## src/rtl/uart_pkg.sv

```systemverilog
// uart_pkg: shared types and constants for the UART transmitter
//   tx_state_t : transmitter FSM states (PARITY only with UART_TX_PARITY_EN)
//   PAR_*      : parity_mode encodings (2'b11 also means no parity)
package uart_pkg;

    typedef enum logic [2:0] {
        ST_IDLE   = 3'd0,
        ST_START  = 3'd1,
        ST_DATA   = 3'd2,
`ifdef UART_TX_PARITY_EN
        ST_PARITY = 3'd3,
`endif
        ST_STOP   = 3'd4
    } tx_state_t;

    localparam logic [1:0] PAR_NONE = 2'b00;
    localparam logic [1:0] PAR_ODD  = 2'b01;
    localparam logic [1:0] PAR_EVEN = 2'b10;

endpackage

```

## src/rtl/uart_tx_param_if.sv

```systemverilog
// uart_tx_param_if: ready/valid word channel into the UART transmitter
//   tx_valid : producer has a word on tx_data
//   tx_data  : word to send, DATA_BITS wide
//   tx_ready : transmitter FIFO can take a word
interface uart_tx_param_if #(
    parameter int DATA_BITS = 8
);

    logic                 tx_valid;
    logic [DATA_BITS-1:0] tx_data;
    logic                 tx_ready;

    modport master (output tx_valid, output tx_data, input tx_ready);
    modport slave  (input tx_valid, input tx_data, output tx_ready);

endinterface

```

## src/rtl/uart_tx_fifo.sv

```systemverilog
// uart_tx_fifo: synchronous show-ahead FIFO feeding the UART serialiser
//   clk_in, rst : clock and synchronous active-high reset (flushes contents)
//   push, din   : write din when not full
//   pop, dout   : dout is the oldest entry; pop discards it when not empty
//   full, empty : derived from the registered occupancy
//   count       : current occupancy, 0..DEPTH
module uart_tx_fifo #(
    parameter int WIDTH = 8,
    parameter int DEPTH = 16
) (
    input  logic                     clk_in,
    input  logic                     rst,
    input  logic                     push,
    input  logic                     pop,
    input  logic [WIDTH-1:0]         din,
    output logic [WIDTH-1:0]         dout,
    output logic                     full,
    output logic                     empty,
    output logic [$clog2(DEPTH):0]   count
);

    localparam int AW = $clog2(DEPTH);
    localparam int CW = AW + 1;

    logic [WIDTH-1:0] mem_q [DEPTH];
    logic [AW-1:0]    wr_q, wr_d, rd_q, rd_d;
    logic [CW-1:0]    count_q, count_d;
    logic             do_push, do_pop;

    assign full    = count_q == CW'(DEPTH);
    assign empty   = count_q == '0;
    assign do_push = push && !full;
    assign do_pop  = pop && !empty;
    assign dout    = mem_q[rd_q];
    assign count   = count_q;

    // pointers wrap naturally because DEPTH is a power of two
    always_comb begin
        wr_d    = wr_q + AW'(do_push);
        rd_d    = rd_q + AW'(do_pop);
        count_d = count_q + CW'(do_push) - CW'(do_pop);
    end

    always_ff @(posedge clk_in) begin
        if (rst) begin
            wr_q    <= '0;
            rd_q    <= '0;
            count_q <= '0;
        end else begin
            wr_q    <= wr_d;
            rd_q    <= rd_d;
            count_q <= count_d;
        end
    end

    always_ff @(posedge clk_in) begin
        if (do_push) mem_q[wr_q] <= din;
    end

endmodule

```

## src/rtl/uart_tx_param.sv

```systemverilog
// uart_tx_param: buffered UART transmitter, LSB first, idle-high line
//   clk_in, rst    : clock and synchronous active-high reset
//   baud_tick      : one-cycle pulse per bit period from an external divider
//   tx             : ready/valid word channel (slave side), tx_ready = !full
//   parity_mode    : 00/11 none, 01 odd, 10 even; sampled when a word is popped
//   tx_serial_data : registered serial line
//   tx_busy        : a frame is in progress
//   tx_finish      : one-cycle pulse on the tick closing the last stop bit
//   fifo_count     : FIFO occupancy
// Build option: define UART_TX_PARITY_EN to include the parity bit; without it
// parity_mode is ignored and frames are 1 + DATA_BITS + STOP_BITS ticks.
module uart_tx_param
    import uart_pkg::*;
#(
    parameter int DATA_BITS  = 8,
    parameter int STOP_BITS  = 1,
    parameter int FIFO_DEPTH = 16
) (
    input  logic                          clk_in,
    input  logic                          rst,
    input  logic                          baud_tick,
    uart_tx_param_if.slave                tx,
    input  logic [1:0]                    parity_mode,
    output logic                          tx_serial_data,
    output logic                          tx_busy,
    output logic                          tx_finish,
    output logic [$clog2(FIFO_DEPTH):0]   fifo_count
);

    localparam int BW = $clog2(DATA_BITS);

    tx_state_t            state_q, state_d;
    logic [DATA_BITS-1:0] shift_q, shift_d;
    logic [BW-1:0]        bit_cnt_q, bit_cnt_d;
    logic                 stop_cnt_q, stop_cnt_d;
    logic                 line_q, line_d;
    logic                 busy_q, busy_d;
    logic                 finish_q, finish_d;
    logic                 full, empty, push, pop, last_stop;
    logic [DATA_BITS-1:0] fifo_dout;

`ifdef UART_TX_PARITY_EN
    logic                 par_en_q, par_en_d;
    logic                 par_bit_q, par_bit_d;
`else
    logic                 unused_parity;
    assign unused_parity = ^parity_mode;
`endif

    // ready comes from the registered count, so a full FIFO refuses a push
    // even when a pop happens in the same cycle
    assign tx.tx_ready = !full;
    assign push        = tx.tx_valid && !full;

    uart_tx_fifo #(
        .WIDTH (DATA_BITS),
        .DEPTH (FIFO_DEPTH)
    ) u_fifo (
        .clk_in (clk_in),
        .rst    (rst),
        .push   (push),
        .pop    (pop),
        .din    (tx.tx_data),
        .dout   (fifo_dout),
        .full   (full),
        .empty  (empty),
        .count  (fifo_count)
    );

    // the tick closing the last stop bit can start the next frame directly
    assign last_stop = state_q == ST_STOP && stop_cnt_q == 1'(STOP_BITS - 1);
    assign pop       = baud_tick && !empty && (state_q == ST_IDLE || last_stop);

    always_comb begin
        state_d    = state_q;
        shift_d    = shift_q;
        bit_cnt_d  = bit_cnt_q;
        stop_cnt_d = stop_cnt_q;
        line_d     = line_q;
        finish_d   = baud_tick && last_stop;
`ifdef UART_TX_PARITY_EN
        par_en_d   = par_en_q;
        par_bit_d  = par_bit_q;
`endif
        if (pop) begin
            state_d = ST_START;
            line_d  = 1'b0;
            shift_d = fifo_dout;
`ifdef UART_TX_PARITY_EN
            par_en_d  = parity_mode == PAR_ODD || parity_mode == PAR_EVEN;
            par_bit_d = ^fifo_dout ^ (parity_mode == PAR_ODD);
`endif
        end else if (baud_tick) begin
            case (state_q)
                ST_START: begin
                    state_d   = ST_DATA;
                    line_d    = shift_q[0];
                    shift_d   = shift_q >> 1;
                    bit_cnt_d = '0;
                end
                ST_DATA: begin
                    if (bit_cnt_q == BW'(DATA_BITS - 1)) begin
`ifdef UART_TX_PARITY_EN
                        if (par_en_q) begin
                            state_d = ST_PARITY;
                            line_d  = par_bit_q;
                        end else begin
                            state_d    = ST_STOP;
                            line_d     = 1'b1;
                            stop_cnt_d = 1'b0;
                        end
`else
                        state_d    = ST_STOP;
                        line_d     = 1'b1;
                        stop_cnt_d = 1'b0;
`endif
                    end else begin
                        bit_cnt_d = bit_cnt_q + 1'b1;
                        line_d    = shift_q[0];
                        shift_d   = shift_q >> 1;
                    end
                end
`ifdef UART_TX_PARITY_EN
                ST_PARITY: begin
                    state_d    = ST_STOP;
                    line_d     = 1'b1;
                    stop_cnt_d = 1'b0;
                end
`endif
                ST_STOP: begin
                    if (last_stop) begin
                        state_d = ST_IDLE;
                        line_d  = 1'b1;
                    end else begin
                        stop_cnt_d = stop_cnt_q + 1'b1;
                    end
                end
                default: line_d = 1'b1;
            endcase
        end
        busy_d = state_d != ST_IDLE;
    end

    always_ff @(posedge clk_in) begin
        if (rst) begin
            state_q    <= ST_IDLE;
            shift_q    <= '0;
            bit_cnt_q  <= '0;
            stop_cnt_q <= 1'b0;
            line_q     <= 1'b1;
            busy_q     <= 1'b0;
            finish_q   <= 1'b0;
`ifdef UART_TX_PARITY_EN
            par_en_q   <= 1'b0;
            par_bit_q  <= 1'b0;
`endif
        end else begin
            state_q    <= state_d;
            shift_q    <= shift_d;
            bit_cnt_q  <= bit_cnt_d;
            stop_cnt_q <= stop_cnt_d;
            line_q     <= line_d;
            busy_q     <= busy_d;
            finish_q   <= finish_d;
`ifdef UART_TX_PARITY_EN
            par_en_q   <= par_en_d;
            par_bit_q  <= par_bit_d;
`endif
        end
    end

    assign tx_serial_data = line_q;
    assign tx_busy        = busy_q;
    assign tx_finish      = finish_q;

endmodule
```

## src/flat_wrapper.sv

```systemverilog
// flat-port wrapper written by rule: the top's interface ports become plain ports
module uart_tx_param_flat import uart_pkg::*;
#(
    parameter int DATA_BITS  = 8,
    parameter int STOP_BITS  = 1,
    parameter int FIFO_DEPTH = 16
)
  (clk_in, rst, baud_tick, parity_mode, tx_serial_data, tx_busy, tx_finish, fifo_count, tx_tx_valid, tx_tx_data, tx_tx_ready);
  uart_tx_param_if #(.DATA_BITS(DATA_BITS)) tx_i ();
  input  logic clk_in;
  input  logic rst;
  input  logic baud_tick;
  input  logic [1:0] parity_mode;
  output logic tx_serial_data;
  output logic tx_busy;
  output logic tx_finish;
  output logic [$clog2(FIFO_DEPTH):0] fifo_count;
  input wire logic [$bits(tx_i.tx_valid)-1:0] tx_tx_valid;
  input wire logic [$bits(tx_i.tx_data)-1:0] tx_tx_data;
  output wire logic [$bits(tx_i.tx_ready)-1:0] tx_tx_ready;
  assign tx_i.tx_valid = tx_tx_valid;
  assign tx_i.tx_data = tx_tx_data;
  assign tx_tx_ready = tx_i.tx_ready;
  uart_tx_param #(.DATA_BITS(DATA_BITS), .STOP_BITS(STOP_BITS), .FIFO_DEPTH(FIFO_DEPTH)) u_core (.clk_in(clk_in), .rst(rst), .baud_tick(baud_tick), .tx(tx_i), .parity_mode(parity_mode), .tx_serial_data(tx_serial_data), .tx_busy(tx_busy), .tx_finish(tx_finish), .fifo_count(fifo_count));
endmodule
```

## config.mk

```make
export PLATFORM = asap7
export DESIGN_NAME = uart_tx_param_flat
export DESIGN_NICKNAME = d
export VERILOG_FILES = /design/src/rtl/uart_pkg.sv /design/src/rtl/uart_tx_param_if.sv /design/src/rtl/uart_tx_fifo.sv /design/src/rtl/uart_tx_param.sv /design/src/flat_wrapper.sv
export SDC_FILE = /design/constraint.sdc
export NUM_CORES = 1
export LEC_CHECK = 0
export BUFFER_PORTS_ARGS = -buffer_cell BUFx2_ASAP7_75t_R
export CAP_MARGIN = 20
export CORE_MARGIN = 1
export CORE_UTILIZATION = 35
export CORNER = BC
export CTS_CLUSTER_DIAMETER = 8
export CTS_CLUSTER_SIZE = 10
export DETAILED_ROUTE_END_ITERATION = 16
export GPL_TIMING_DRIVEN = 0
export PLACE_DENSITY = 0.53
export SYNTH_ARGS = -nofsm -noshare
export SYNTH_HDL_FRONTEND = slang
export SYNTH_HIERARCHICAL = 1
export SYNTH_MINIMUM_KEEP_SIZE = 0
export SYNTH_SLANG_ARGS = --single-unit
```

## constraint.sdc

```tcl
# times in ps, capacitances in fF
create_clock -name clk_in -period 410 [get_ports clk_in]
set_clock_uncertainty 20 [all_clocks]
set_input_delay 20.5 -clock clk_in [delete_from_list [all_inputs] [get_ports clk_in]]
set_output_delay 20.5 -clock clk_in [all_outputs]
set_load 3 [all_outputs]
```

### Yosys cells after proc, flatten, opt, wreduce, memory -nomap -nowiden

Memory sizes are Yosys's and may differ from the RTL's. A register that Yosys moved wholly into a read port is not among the register bits.
Cells that the tools add are included.

* flip-flop bits (word level): 31
* memory bits (writable): 128
* input bits: 14
* output and inout port bits: 9
* word-level logic and storage cells: 72
* memories kept: 1

Memory list
* u_core.u_fifo.mem_q: words 16, bits a word 8, read ports 1, clocked after Yosys merged registers in 1, write ports 1, line uart_tx_fifo.sv:25 `logic [WIDTH-1:0] mem_q [DEPTH];`

* $add $sub $neg: 6
* equality and inequality tests: 10
* multiplexer cells: 22
* bitwise operators: 2
* reduce and logical (&&, ||, !) cells: 21

Operator list (number)
* 8-bit 2-to-1 mux: 3
* 8-bit case mux with 2 select lines: 1
* 3-bit 2-to-1 mux: 5
* 3-bit case mux with 3 select lines: 1
* 4-bit by 1-bit adder with 4-bit output: 2
* 1-bit 2-to-1 mux: 8
* 1-bit logical AND: 7
* 3-bit equality test, second input constant: 2
* 3-bit case mux with 2 select lines: 1
* 2-bit nonzero test: 3
* 3-bit nonzero test: 2
* 5-bit by 1-bit adder with 5-bit output: 1
* 5-bit equality test, second input constant: 1
* 5-bit logical NOT: 1
* 5-bit AND reduction: 1
* 5-bit by 1-bit subtractor with 5-bit output: 1
* 4-bit 2-to-1 mux: 1
* 2-bit inequality test, second input constant: 2
* 4-bit AND reduction: 1
* 3-bit by 1-bit adder with 3-bit output, second input constant: 1
* 3-bit by 1-bit equality test with 1-bit output, second input constant: 1
* 3-bit by 2-bit equality test with 1-bit output, second input constant: 1
* 3-bit logical NOT: 1
* 3-bit by 2-bit inequality test with 1-bit output, second input constant: 1
* other kinds (10): 12

### Longest topological paths before layout

Gate-level depths: netlist of the first run.

* depth in word-level cells: 7
* mapped depth: 13
* depth with buffers taken out: 11

### Modules after synthesis

Netlist of the first run, hierarchy kept.

Modules (own cells, without submodules)
* uart_tx_fifo: times used 1, cells each 852, area each 100.748 um^2
* uart_tx_param: times used 1, cells each 120, area each 15.294 um^2

### Worst setup path after synthesis of the first run

Ideal clock, no wire load.

* kind: register to register
* from: register u_core.u_fifo.count_q[1], in the netlist u_core/u_fifo/count[1]
* to: register u_core.u_fifo.count_q[4], in the netlist u_core/u_fifo/count[4]
* library setup time: 15.0 ps
* data arrival time: 310.0 ps
* required time: 375.0 ps
* path slack: 65.0 ps
* cell stages (with the launch flop): 14
* path buffers: 2
* clock period less this slack: 345.0 ps
* path through: DFFHQNx1 > BUFx3 > AND5x1 > OR3x2 > INVx2 > BUFx6f > INVx1 > OR4x1 > AND2x2 > FAx1 > OR4x1 > OA21x2 > XNOR2x2 > AND2x2

* longest elaborated chain between the ends: 6
* elaborated cells on any way between the ends: 11
* those cells by class: 2 x add/sub; 1 x eq/ne; 8 x reduce/logical

Ends and longest elaborated chain
* from (decl): line uart_tx_fifo.sv:27 `logic [CW-1:0] count_q, count_d;`
* from (signal assigned): line uart_tx_fifo.sv:52 `count_q <= count_d;`
* 5-bit logical NOT: line uart_tx_fifo.sv:31 `assign empty = count_q == '0;`
* net u_core.empty: line uart_tx_param.sv:39 `logic full, empty, push, pop, last_stop;`
* 1-bit logical NOT: line uart_tx_param.sv:72 `assign pop = baud_tick && !empty && (state_q == ST_IDLE || last_stop);`
* 1-bit logical AND (2 in series): line uart_tx_param.sv:72
* net u_core.pop: line uart_tx_param.sv:39
* 1-bit logical AND: line uart_tx_fifo.sv:33 `assign do_pop = pop && !empty;`
* 5-bit by 1-bit subtractor with 5-bit output: line uart_tx_fifo.sv:41 `count_d = count_q + CW'(do_push) - CW'(do_pop);`

The timed path passes the listed nets, and every way through them passes these cells.
A chain may end at the register's enable or synchronous reset.

### Worst setup path in the final report of the first run

Same ends and word-level chain as after synthesis.

==> metrics.cfg, run 1 <==
[detailed_routing]
vias = 8829
vias_per_cell = 7.358
wl_per_cell_um = 2.509
drt_pre_antenna_iters = 3
first_iter_violations = 344
drc = 0
ant_nets = 0
wirelength_mm = 3.011

[placed_design]
place_area_um2 = 121.3
gp_congestion = 0.5696
io_buffers = 19
hpwl_mm = 2.094

[global_route]
grt_max_degree = 17
grt_pass1_vias = 7732
grt_pass1_wl_mm = 4.493
grt-ovfl-total = 0
grt_use_total = 0.08965
busiest_layer = M2
gr-usage-m2 = 0.2223
grt_use_m3 = 0.1765
use_m4 = 0.02122

[sta]
setup_viol = 0
fmax_mhz = 2740
slew_headroom = 0.6148
maxSlewViolCount = 0
fin_crit_sh = 0.8902
period_minus_slack_ps = 365.0
tns_ps = 0
rsz0062_at_grt = false
worstMarginPinSlew_ps = 123.3
hold_viol = 0

[clock_network]
cts_setup_buffers = 0
tritoncts = built
cts.path.max_buffers = 2
h-tree-depth = 4
clock_sinks = 159
cts_buffers = 17
cts-root-buf = BUFx4
clkSlewWorstSetupHoldPaths_ps = 14
clock_latency_ps = 64

[synthesis]
synth.largest_area_cell = DFFHQNx1
synth_area_per_cell_um2 = 0.1194
yosys_warnings = 34
ys.flop_type = DFFHQNx1
syn_nets = 987
synth_top_area_frac = 0.3995
ys_ff_latch = 159
syn-cell-area_um2 = 116.0
synthArstFlopShare = 0
netlist_instances = 972
seq_area_frac_synth = 0.3995
ys_types = 35
synth_area_leaders = DFFHQNx1, AND3x1, AO21x1

[power_and_ir_drop]
leakagePower_nw = 89.15
p_per_area_nw_per_um2 = 18250
max-vdd-ir-drop_v = 0.006370

[final_layout]
antennaDiodeCount = 0
final_cell_mix = DFFHQNx1, INVx1, AND3x1, AO21x1, BUFx2
area_growth_pct = 13.60
n_fill_cell = 1659
layout_commonest_cell = DFFHQNx1
multi_input_area_um2 = 56.79
nets = 1068
regArea_um2 = 46.36
layout-drive-gt1-share = 0.2908
postLayoutCellArea_um2 = 131.8

[critical_path]
path_max_fanout = 13
r2r_start = u_core/u_fifo/count[1]
setup.worst_path.end_class = register
critical_path_class = reg2reg
reg2reg_depth = 13
max_stage_delay_ps = 44
cp.arrival_ps = 399
crit_path_top_delay_cell = DFFHQNx1
crit_buf_inv = 4
cp-startpoint = u_core/u_fifo/count[1]
cp_top_family = simple AND/OR/NAND/NOR gates
worstPathCellList = BUFx3 > AND5x1 > OR3x2 > INVx2 > BUFx6f > INVx1 > OR4x1 > AND2x2 > FAx1 > OR4x1 > OA21x2 > XNOR2x2 > AND2x2
cp-start-kind = register
r2r-end = u_core/u_fifo/count[4]
crit_end = u_core/u_fifo/count[4]
critPathRequiredTime_ps = 444
cp.depth = 13
rrSetupSlack_ps = 45

[floorplan]
start_util = 0.3535
die_width_um = 20.21
die_area_um2 = 408.4
pin_count = 23
die_height_um = 20.21
core.rowCount = 67
coreArea_um2 = 328.2

[run_status]
status = complete, no violations

[min_path]
min_from = tx_tx_valid
hold_path_class = in2reg

[flow_run]
cap_violations = 0

cell type report:
| class | instances | share of cell area |
|---|---|---|
| clock buffer | 26 | 0.04712 |
| sequential | 159 | 0.3517 |
| buffer | 75 | 0.04513 |
| inverter | 158 | 0.05265 |
| timing repair buffer | 62 | 0.03429 |
| multi-input combinational | 580 | 0.4308 |
| clock inverter | 6 | 0.008627 |
| tap | 134 | 0.02964 |
metal layers:
layer | routed length, um | part of all wire
M6 | 0 | 0
M7 | 0 | 0
M2 | 1298 | 0.43
M4 | 248 | 0.082
M5 | 41 | 0.014
M3 | 1423 | 0.47
cell families after synthesis:
kind of cell	count (synthesis)	synth area share
AO/OA/AOI/OAI	247	0.2247
buffers and inverters	233	0.1111
adder cells (fa/ha/maj)	1	0.001759
AND/OR/NAND/NOR	325	0.2533
flip-flops	159	0.3995
XOR/XNOR	7	0.009675
registers in the layout (all words and copies together) (netlist names), 3 cells and up:
name and cells:
u_core/u_fifo/mem_q 128, u_core/state_q 3, u_core/shift_q 8, u_core/u_fifo/rd_q 4, u_core/bit_cnt_q 3, u_core/u_fifo/wr_q 4
u_core/u_fifo/count 5
worst register-to-register path, stage by stage, from the launching register on:
cell and delay [ps]:
DFFHQNx1 44, BUFx3 24, AND5x1 29, OR3x2 37
INVx2 13, BUFx6f 18, INVx1 20, OR4x1 36
AND2x2 20, FAx1 26, OR4x1 19, OA21x2 16
XNOR2x2 20, AND2x2 14
worst min path at each step:
| stage | depth (start not counted) | slack [ps] | end |
|---|---|---|---|
| detailed placement | 2 | 15 | u_core/stop_cnt_q |
| CTS | 6 | 3 | u_core/u_fifo/count[0] |
| global placement | 2 | 16 | u_core/tx_finish |
| global route | 6 | 4 | u_core/u_fifo/count[0] |
| finish | 6 | 5 | u_core/u_fifo/count[0] |
| floorplan | 2 | 12 | u_core/u_fifo/mem_q[0][7] |
power breakdown:
part	switching, mW	internal (mW)	total (mW)	leakage, nW
Clock	0.266	0.447	0.713	6.69
Sequential	0.0663	0.786	0.852	25.9
Combinational	0.444	0.397	0.841	56.6
Total	0.776	1.63	2.41	89.2
synthesized netlist by cell type (6+ instances only):
master / count
OA33x2: 16
NOR2x1: 14
BUFx2: 60
OR3x1: 6
INVx1: 156
AND3x1: 140
AND4x1: 13
AOI211x1: 6
OR4x1: 8
AO221x1: 10
OA211x2: 65
DFFHQNx1: 159
NAND2x1: 90
AO21x1: 133
AND2x2: 37
BUFx3: 10
timing repair:
action	in CTS	in global routing
hold buffers	43	0
endpoints found under the hold margin	147	0
resized for setup	0	0
per-stage QoR:
step / std cells / util / hold WS [ps] / setup slack, ps / power, mW
3_5_place_dp: 1125 / 0.3697 / 15.26 / 42.07 / 1.703
3_3_place_gp: 1125 / 0.3697 / 15.58 / 43.77 / 1.703
6_report: 1200 / 0.4016 / 4.841 / 45.01 / 2.406
4_1_cts: 1200 / 0.4016 / 2.535 / 44.82 / 2.410
5_1_grt: 1200 / 0.4016 / 3.505 / 31.73 / 2.471
2_1_floorplan: 972 / - / 11.79 / 64.98 / 1.569
(Power assumes the default switching activity.)
==> run 2, diff against run 1 <==
--- a/config.mk
+++ b/config.mk
@@ -10,13 +10,12 @@
 export CORE_MARGIN = 1
 export CORE_UTILIZATION = 35
 export CORNER = BC
-export CTS_CLUSTER_DIAMETER = 8
+export CTS_CLUSTER_DIAMETER = 50
 export CTS_CLUSTER_SIZE = 10
 export DETAILED_ROUTE_END_ITERATION = 16
 export GPL_TIMING_DRIVEN = 0
+export HOLD_SLACK_MARGIN = 3.0
 export PLACE_DENSITY = 0.53
 export SYNTH_ARGS = -nofsm -noshare
 export SYNTH_HDL_FRONTEND = slang
-export SYNTH_HIERARCHICAL = 1
-export SYNTH_MINIMUM_KEEP_SIZE = 0
 export SYNTH_SLANG_ARGS = --single-unit
==> metrics.cfg, run 2 <==
[run_status]
status = complete, no violations

[critical_path]
cp_top_family = simple AND/OR/NAND/NOR gates
r2r_start = u_core.u_fifo.count[2]
reg2reg_depth = 10  ; -3
rrSetupSlack_ps = 107  ; +62 ps
critical_path_class = reg2reg
cp-start-kind = register
worstPathCellList = AND5x1 > NOR3x1 > BUFx6f > XNOR2x1 > OR2x2 > FAx1 > OR4x1 > OA21x2 > XNOR2x2 > AND2x2
crit_buf_inv = 1  ; -3
cp.arrival_ps = 340  ; -59 ps
r2r-end = u_core.u_fifo.count[4]
critPathRequiredTime_ps = 448  ; +4 ps
crit_path_top_delay_cell = DFFHQNx1
setup.worst_path.end_class = register
max_stage_delay_ps = 52  ; +8 ps
path_max_fanout = 10  ; -3

[sta]
period_minus_slack_ps = 302.6  ; -62.44 ps
hold_viol = 0  ; unchanged
slew_headroom = 0.7626  ; +0.1478
rsz0062_at_grt = false
fin_crit_sh = 0.7379  ; -0.1523
setup_viol = 0  ; unchanged
fin_ws_ps = 107.4  ; +62.44 ps
hold_slack_ps = 5.332  ; +0.4910 ps
maxSlewViolCount = 0  ; unchanged
worstMarginPinSlew_ps = 75.96  ; -47.29 ps
tns_ps = 0  ; unchanged
fmax_mhz = 3305  ; +21%

[global_route]
grt_max_degree = 17  ; unchanged
grt_use_total = 0.08478  ; -0.004870
grt_pass1_wl_mm = 4.113  ; -8.5%
grt_pass1_vias = 6875  ; -11%
grt-ovfl-total = 0  ; unchanged

[synthesis]
yosysMostFrequentCell = DFFHQNx1
synth_top_area_frac = 0.4097  ; +0.01019
synth_simple_gate_area_share = 0.2408  ; -0.01248
netlist_instances = 849  ; -13%
synthAdderAreaFrac = 0.001804  ; +0.00004488
ys_ff_latch = 159  ; unchanged
synthTopCellsByCount = DFFHQNx1, AO21x1, NOR2x1
ys_types = 35  ; unchanged
synth_comb_area_leader = compound AO/OA/AOI/OAI gates
syn_nets = 864  ; -12%
syn-cell-area_um2 = 113.2  ; -2.5%
synth_area_leaders = DFFHQNx1, AO21x1, NOR2x1
synthArstFlopShare = 0  ; unchanged
synth.largest_area_cell = DFFHQNx1
synth-compound-area-share = 0.2483  ; +0.02364
seq_area_frac_synth = 0.4097  ; +0.01019
synth_xor_area_frac = 0.01572  ; +0.006045
ys.flop_type = DFFHQNx1
synth_area_per_cell_um2 = 0.1333  ; +12%
yosys_warnings = 1  ; -97%

[min_path]
min_from = tx_tx_data[7]
worstHoldPathCells = 5  ; -1
hold-path-endpoint = u_core.u_fifo.mem_q[4][7]
hold_path_class = in2reg

[clock_network]
cts.path.max_buffers = 2  ; unchanged
cts-root-buf = BUFx4
cts-resized-gates = 0  ; unchanged
clock_latency_ps = 66  ; about the same
tritoncts = built
cts_buffers = 17  ; unchanged
clkSlewWorstSetupHoldPaths_ps = 16  ; +3 ps
clock_sinks = 159  ; unchanged
h-tree-depth = 4  ; unchanged

[power_and_ir_drop]
p_per_area_nw_per_um2 = 17780  ; -2.6%
p_int_mw = 1.556  ; -4.5%
swShare = 0.3201  ; -0.002239
power.net_switching_mw = 0.7329  ; -5.5%
pwr-share-clk = 0.263  ; -0.033
pwr-share-seq = 0.386  ; +0.032
max-vdd-ir-drop_v = 0.004801  ; -25%
combPwrFrac = 0.350  ; about the same
leakagePower_nw = 85.81  ; -3.7%

[detailed_routing]
m2_length_mm = 1.274  ; -1.8%
wl_m3_mm = 1.337  ; -6.0%
wirelength_mm = 2.799  ; -7.0%
vias_per_cell = 7.152  ; -2.8%
first_iter_violations = 114  ; -67%
wl_per_cell_um = 2.580  ; +2.8%
ant_nets = 0  ; unchanged
vias = 7760  ; -12%
drc = 0  ; unchanged
drt_pre_antenna_iters = 4  ; +1
m4WireLength_um = 164  ; -34%

[final_layout]
postLayoutCellArea_um2 = 128.8  ; -2.3%
largest_reg_flops = 128  ; unchanged
antennaDiodeCount = 0  ; unchanged
final_cell_mix = DFFHQNx1, AO21x1, BUFx2, NOR2x1, NAND2x1
top_register = u_core.u_fifo.mem_q
finalNonFillerCells = 1085  ; -9.6%
nets = 955  ; -11%
layout-drive-gt1-share = 0.3924  ; +0.1016
area_growth_pct = 13.81
layout_commonest_cell = DFFHQNx1

[placed_design]
gp_congestion = 0.5847  ; +2.7%
place_area_um2 = 118.2  ; -2.5%
place_ws_ps = 101.5  ; +59.44 ps
hpwl_mm = 1.935  ; -7.6%
io_buffers = 17  ; -2
dp_cells = 998  ; -11%

[floorplan]
core.rowCount = 66  ; -1.5%
coreArea_um2 = 319.5  ; -2.7%
die_width_um = 19.98  ; -1.1%
die_height_um = 19.98  ; -1.1%
start_util = 0.3542  ; +0.0006442
pin_count = 23  ; unchanged
die_area_um2 = 399.2  ; -2.2%

[flow_run]
cap_violations = 0  ; unchanged

## run 2: cell types whose count changed after synthesis, sizes merged, moves of 7 or more
| cell | previous run | this run |
|---|---|---|
| AND2 | 37 | 61 |
| OA211 | 65 | 38 |
| AO21 | 133 | 126 |
| INV | 158 | 52 |
| OA21 | 5 | 52 |
| OR3 | 7 | 14 |
| NOR2 | 14 | 91 |
| NAND2 | 91 | 77 |
| AO211 | 0 | 7 |
| OAI21 | 4 | 11 |
| AND3 | 140 | 7 |
| OA33 | 16 | 0 |
## run 2: area by class of cell
class	count	area (um2)
plain buffers	75	7.173
clock buffers	20	4.359
clock inverters	12	2.172
fillers	1571	190.7
inverters	52	2.289
multi-input cells	563	57.33
flip-flops and latches	159	46.36
well taps	132	3.849
repair buffers	72	5.249
## run 2: worst max path at each step
stage,from,to,slack [ps],cells past startpoint
6_report,u_core.u_fifo.count[2],u_core.u_fifo.count[4],107,10
5_1_grt,u_core.u_fifo.count[2],u_core.u_fifo.count[4],98,10
4_1_cts,u_core.u_fifo.count[2],u_core.u_fifo.count[4],106,10
3_5_place_dp,u_core.u_fifo.count[2],u_core.u_fifo.count[4],102,10
3_3_place_gp,u_core.u_fifo.count[2],u_core.u_fifo.count[4],101,10
2_1_floorplan,u_core.u_fifo.count[2],u_core.u_fifo.count[4],117,10
## run 2: cell families (layout without fill, tap and decap cells)
group | Yosys count | after routing
flops | 159 | 159
xor+xnor | 11 | 11
simple gates | 289 | 289
compound gates | 262 | 262
buf+inv | 127 | 231
fa+ha+maj | 1 | 1
## run 2: power groups by stage
stage	clock, mW	combinational, mW	sequential (mW)
after floorplan	0	0.687	0.897
after global placement	0	0.787	0.906
after detailed placement	0	0.787	0.906
after CTS	0.610	0.803	0.885
after global routing	0.628	0.835	0.892
final	0.603	0.802	0.885
## run 2: tightest hold or removal path, stage by stage
cell and delay [ps]:
BUFx2 10, BUFx2 12, BUFx2 15, BUFx2 24
AO21x1 19
## run 2: timing repair
action                     CTS  global route
setup buffers                0             0
hold buffers                55             0
hold endpoints to repair   150             0
setup endpoints to repair    0             0
## run 2: per-layer routing
layer,global-route usage,vias to the layer above,share of wire
M7,0,-,0
M6,0,0,0
M5,0.01329,0,0.0079
M4,0.01650,18,0.059
M3,0.1675,307,0.48
M2,0.2133,4381,0.46
M1,-,3054,-
## run 2: through the flow
stage          utilization  power, mW
5_1_grt             0.4031      2.354
4_1_cts             0.4031      2.298
6_report            0.4031      2.289
3_3_place_gp        0.3701      1.693
2_1_floorplan            -      1.584
3_5_place_dp        0.3701      1.693
==> run 3, diff against run 2 <==
==> constraint.sdc (replaced) <==
# times in ps, capacitances in fF
create_clock -name clk_in -period 290 [get_ports clk_in]
set_clock_uncertainty 20 [all_clocks]
set_input_delay 14.5 -clock clk_in [delete_from_list [all_inputs] [get_ports clk_in]]
set_output_delay 14.5 -clock clk_in [all_outputs]
set_load 3 [all_outputs]
==> metrics.cfg, run 3 (synthesized netlist as in run 2, its figures left out) <==
[sta]
worstMarginPinSlew_ps = 57.12  ; -18.84 ps
fmax_mhz = 3553  ; +7.5%
slew_headroom = 0.8215  ; +0.05888
rsz0062_at_grt = false
maxSlewViolCount = 0  ; unchanged
setup_viol = 0  ; unchanged
period_minus_slack_ps = 281.5  ; -21.06 ps
hold_viol = 0  ; unchanged
fin_crit_sh = 0.9706  ; +0.2327

[detailed_routing]
drt_pre_antenna_iters = 4  ; unchanged
vias = 7847  ; +1.1%
vias_per_cell = 7.173  ; +0.29%
first_iter_violations = 162  ; +42%
wl_per_cell_um = 2.550  ; -1.1%
drc = 0  ; unchanged
ant_nets = 0  ; unchanged
wirelength_mm = 2.790  ; -0.32%

[floorplan]
start_util = 0.3542  ; unchanged
die_area_um2 = 399.2  ; unchanged
core.rowCount = 66  ; unchanged
die_height_um = 19.98  ; unchanged
coreArea_um2 = 319.5  ; unchanged
die_width_um = 19.98  ; unchanged
pin_count = 23  ; unchanged

[clock_network]
clkSlewWorstSetupHoldPaths_ps = 16  ; about the same
cts.path.max_buffers = 2  ; unchanged
cts_buffers = 17  ; unchanged
clock_sinks = 159  ; unchanged
tritoncts = built
h-tree-depth = 4  ; unchanged
clock_latency_ps = 65  ; about the same
cts-root-buf = BUFx4

[critical_path]
path_max_fanout = 10  ; unchanged
cp.depth = 11  ; +1
critPathRequiredTime_ps = 328  ; -120 ps
reg2reg_depth = 11  ; +1
cp-start-kind = register
crit_path_top_delay_cell = DFFHQNx1
cp_top_family = simple AND/OR/NAND/NOR gates
setup.worst_path.end_class = register
worstPathCellList = AND5x1 > NOR3x1 > BUFx6f > XNOR2x1 > OR2x2 > FAx1 > BUFx3 > OR4x1 > OA21x2 > XNOR2x2 > AND2x2
crit_buf_inv = 2  ; +1
critical_path_class = reg2reg
cp.arrival_ps = 320  ; -21 ps
max_stage_delay_ps = 45  ; -7 ps

[power_and_ir_drop]
p_per_area_nw_per_um2 = 25450  ; +43%
leakagePower_nw = 86.83  ; +1.2%
max-vdd-ir-drop_v = 0.007269  ; +51%

[final_layout]
layout-drive-gt1-share = 0.3992  ; +0.006723
largest_reg_flops = 128  ; unchanged
antennaDiodeCount = 0  ; unchanged
final_core_util = 0.4059  ; +0.002830
area_growth_pct = 14.61
top_register = u_core.u_fifo.mem_q
postLayoutCellArea_um2 = 129.7  ; +0.70%
nets = 965  ; +1.0%
n_fill_cell = 1641  ; +4.5%
regArea_um2 = 46.38  ; about the same
layout_commonest_cell = DFFHQNx1
final_cell_mix = DFFHQNx1, BUFx2, AO21x1, NOR2x1, NAND2x1
multi_input_area_um2 = 57.33  ; unchanged

[flow_run]
cap_violations = 0  ; unchanged

[min_path]
hold_path_class = in2reg
worstHoldPathCells = 6  ; +1

[global_route]
grt-ovfl-total = 0  ; unchanged
grt_use_total = 0.08553  ; +0.0007568
grt_pass1_wl_mm = 4.177  ; +1.6%
grt_max_degree = 17  ; unchanged
grt_pass1_vias = 7154  ; +4.1%

[placed_design]
io_buffers = 17  ; unchanged
place_area_um2 = 118.3  ; about the same
gp_congestion = 0.5755  ; -1.6%
hpwl_mm = 1.934  ; about the same

[run_status]
status = complete, no violations

[run 3: repair_timing]
action                     CTS  global route
setup endpoints to repair    3             3
resized for setup            0             0
setup buffers                1             2
pin swaps                    1             0
hold buffers                62             0
hold endpoints to repair   153             0
[run 3: through the flow]
step	power [mW]	instances	TNS (ps)	hold WS (ps)	setup WS [ps]
4_1_cts	3.306	1092	0	3.602	3.061
6_report	3.300	1094	0	4.670	8.512
5_1_grt	3.394	1094	0	4.164	1.573
2_1_floorplan	2.239	849	0	-2.544	2.137
3_3_place_gp	2.396	998	-26.49	10.93	-11.98
3_5_place_dp	2.395	998	-25.46	10.51	-11.40
[run 3: worst min-delay path: cells and delay by family]
kind                   cells  cell delay, ps
buffers and inverters      5              67
AOI/OAI and AO/OA          1              19
[run 3: routing by layer]
| metal | vias to the layer above | GRT usage | routed length, um | share of wire |
|---|---|---|---|---|
| M7 | - | 0 | 0 | 0 |
| M6 | 0 | 0 | 0 | 0 |
| M5 | 0 | 0.01389 | 23 | 0.0082 |
| M4 | 17 | 0.01592 | 146 | 0.052 |
| M3 | 302 | 0.1709 | 1349 | 0.48 |
| M2 | 4455 | 0.2130 | 1271 | 0.46 |
| M1 | 3073 | - | - | - |
[run 3: power by group]
part	internal, mW	leakage (nW)	switching (mW)
combinational	0.626	58.7	0.532
sequential	1.13	22.4	0.119
clock	0.521	5.69	0.374
[run 3: layout make-up]
type | count | share of cell area
plain buffers | 75 | 0.05531
clock buffers | 22 | 0.03879
clock inverters | 9 | 0.01248
inverters | 52 | 0.01765
multi-input cells | 563 | 0.4420
flip-flops and latches | 159 | 0.3576
well taps | 132 | 0.02968
repair buffers | 82 | 0.04643
[run 3: final timing paths]
kind | startpoint | to | slack (ps)
setup reg to reg | u_core.u_fifo.count[0] | u_core.u_fifo.count[4] | 9
hold / removal | tx_tx_data[0] | u_core.u_fifo.mem_q[10][0] | 5
hold reg to reg | u_core.u_fifo.mem_q[7][2] | u_core.u_fifo.mem_q[7][2] | 15
setup / recovery | u_core.u_fifo.count[0] | u_core.u_fifo.count[4] | 9
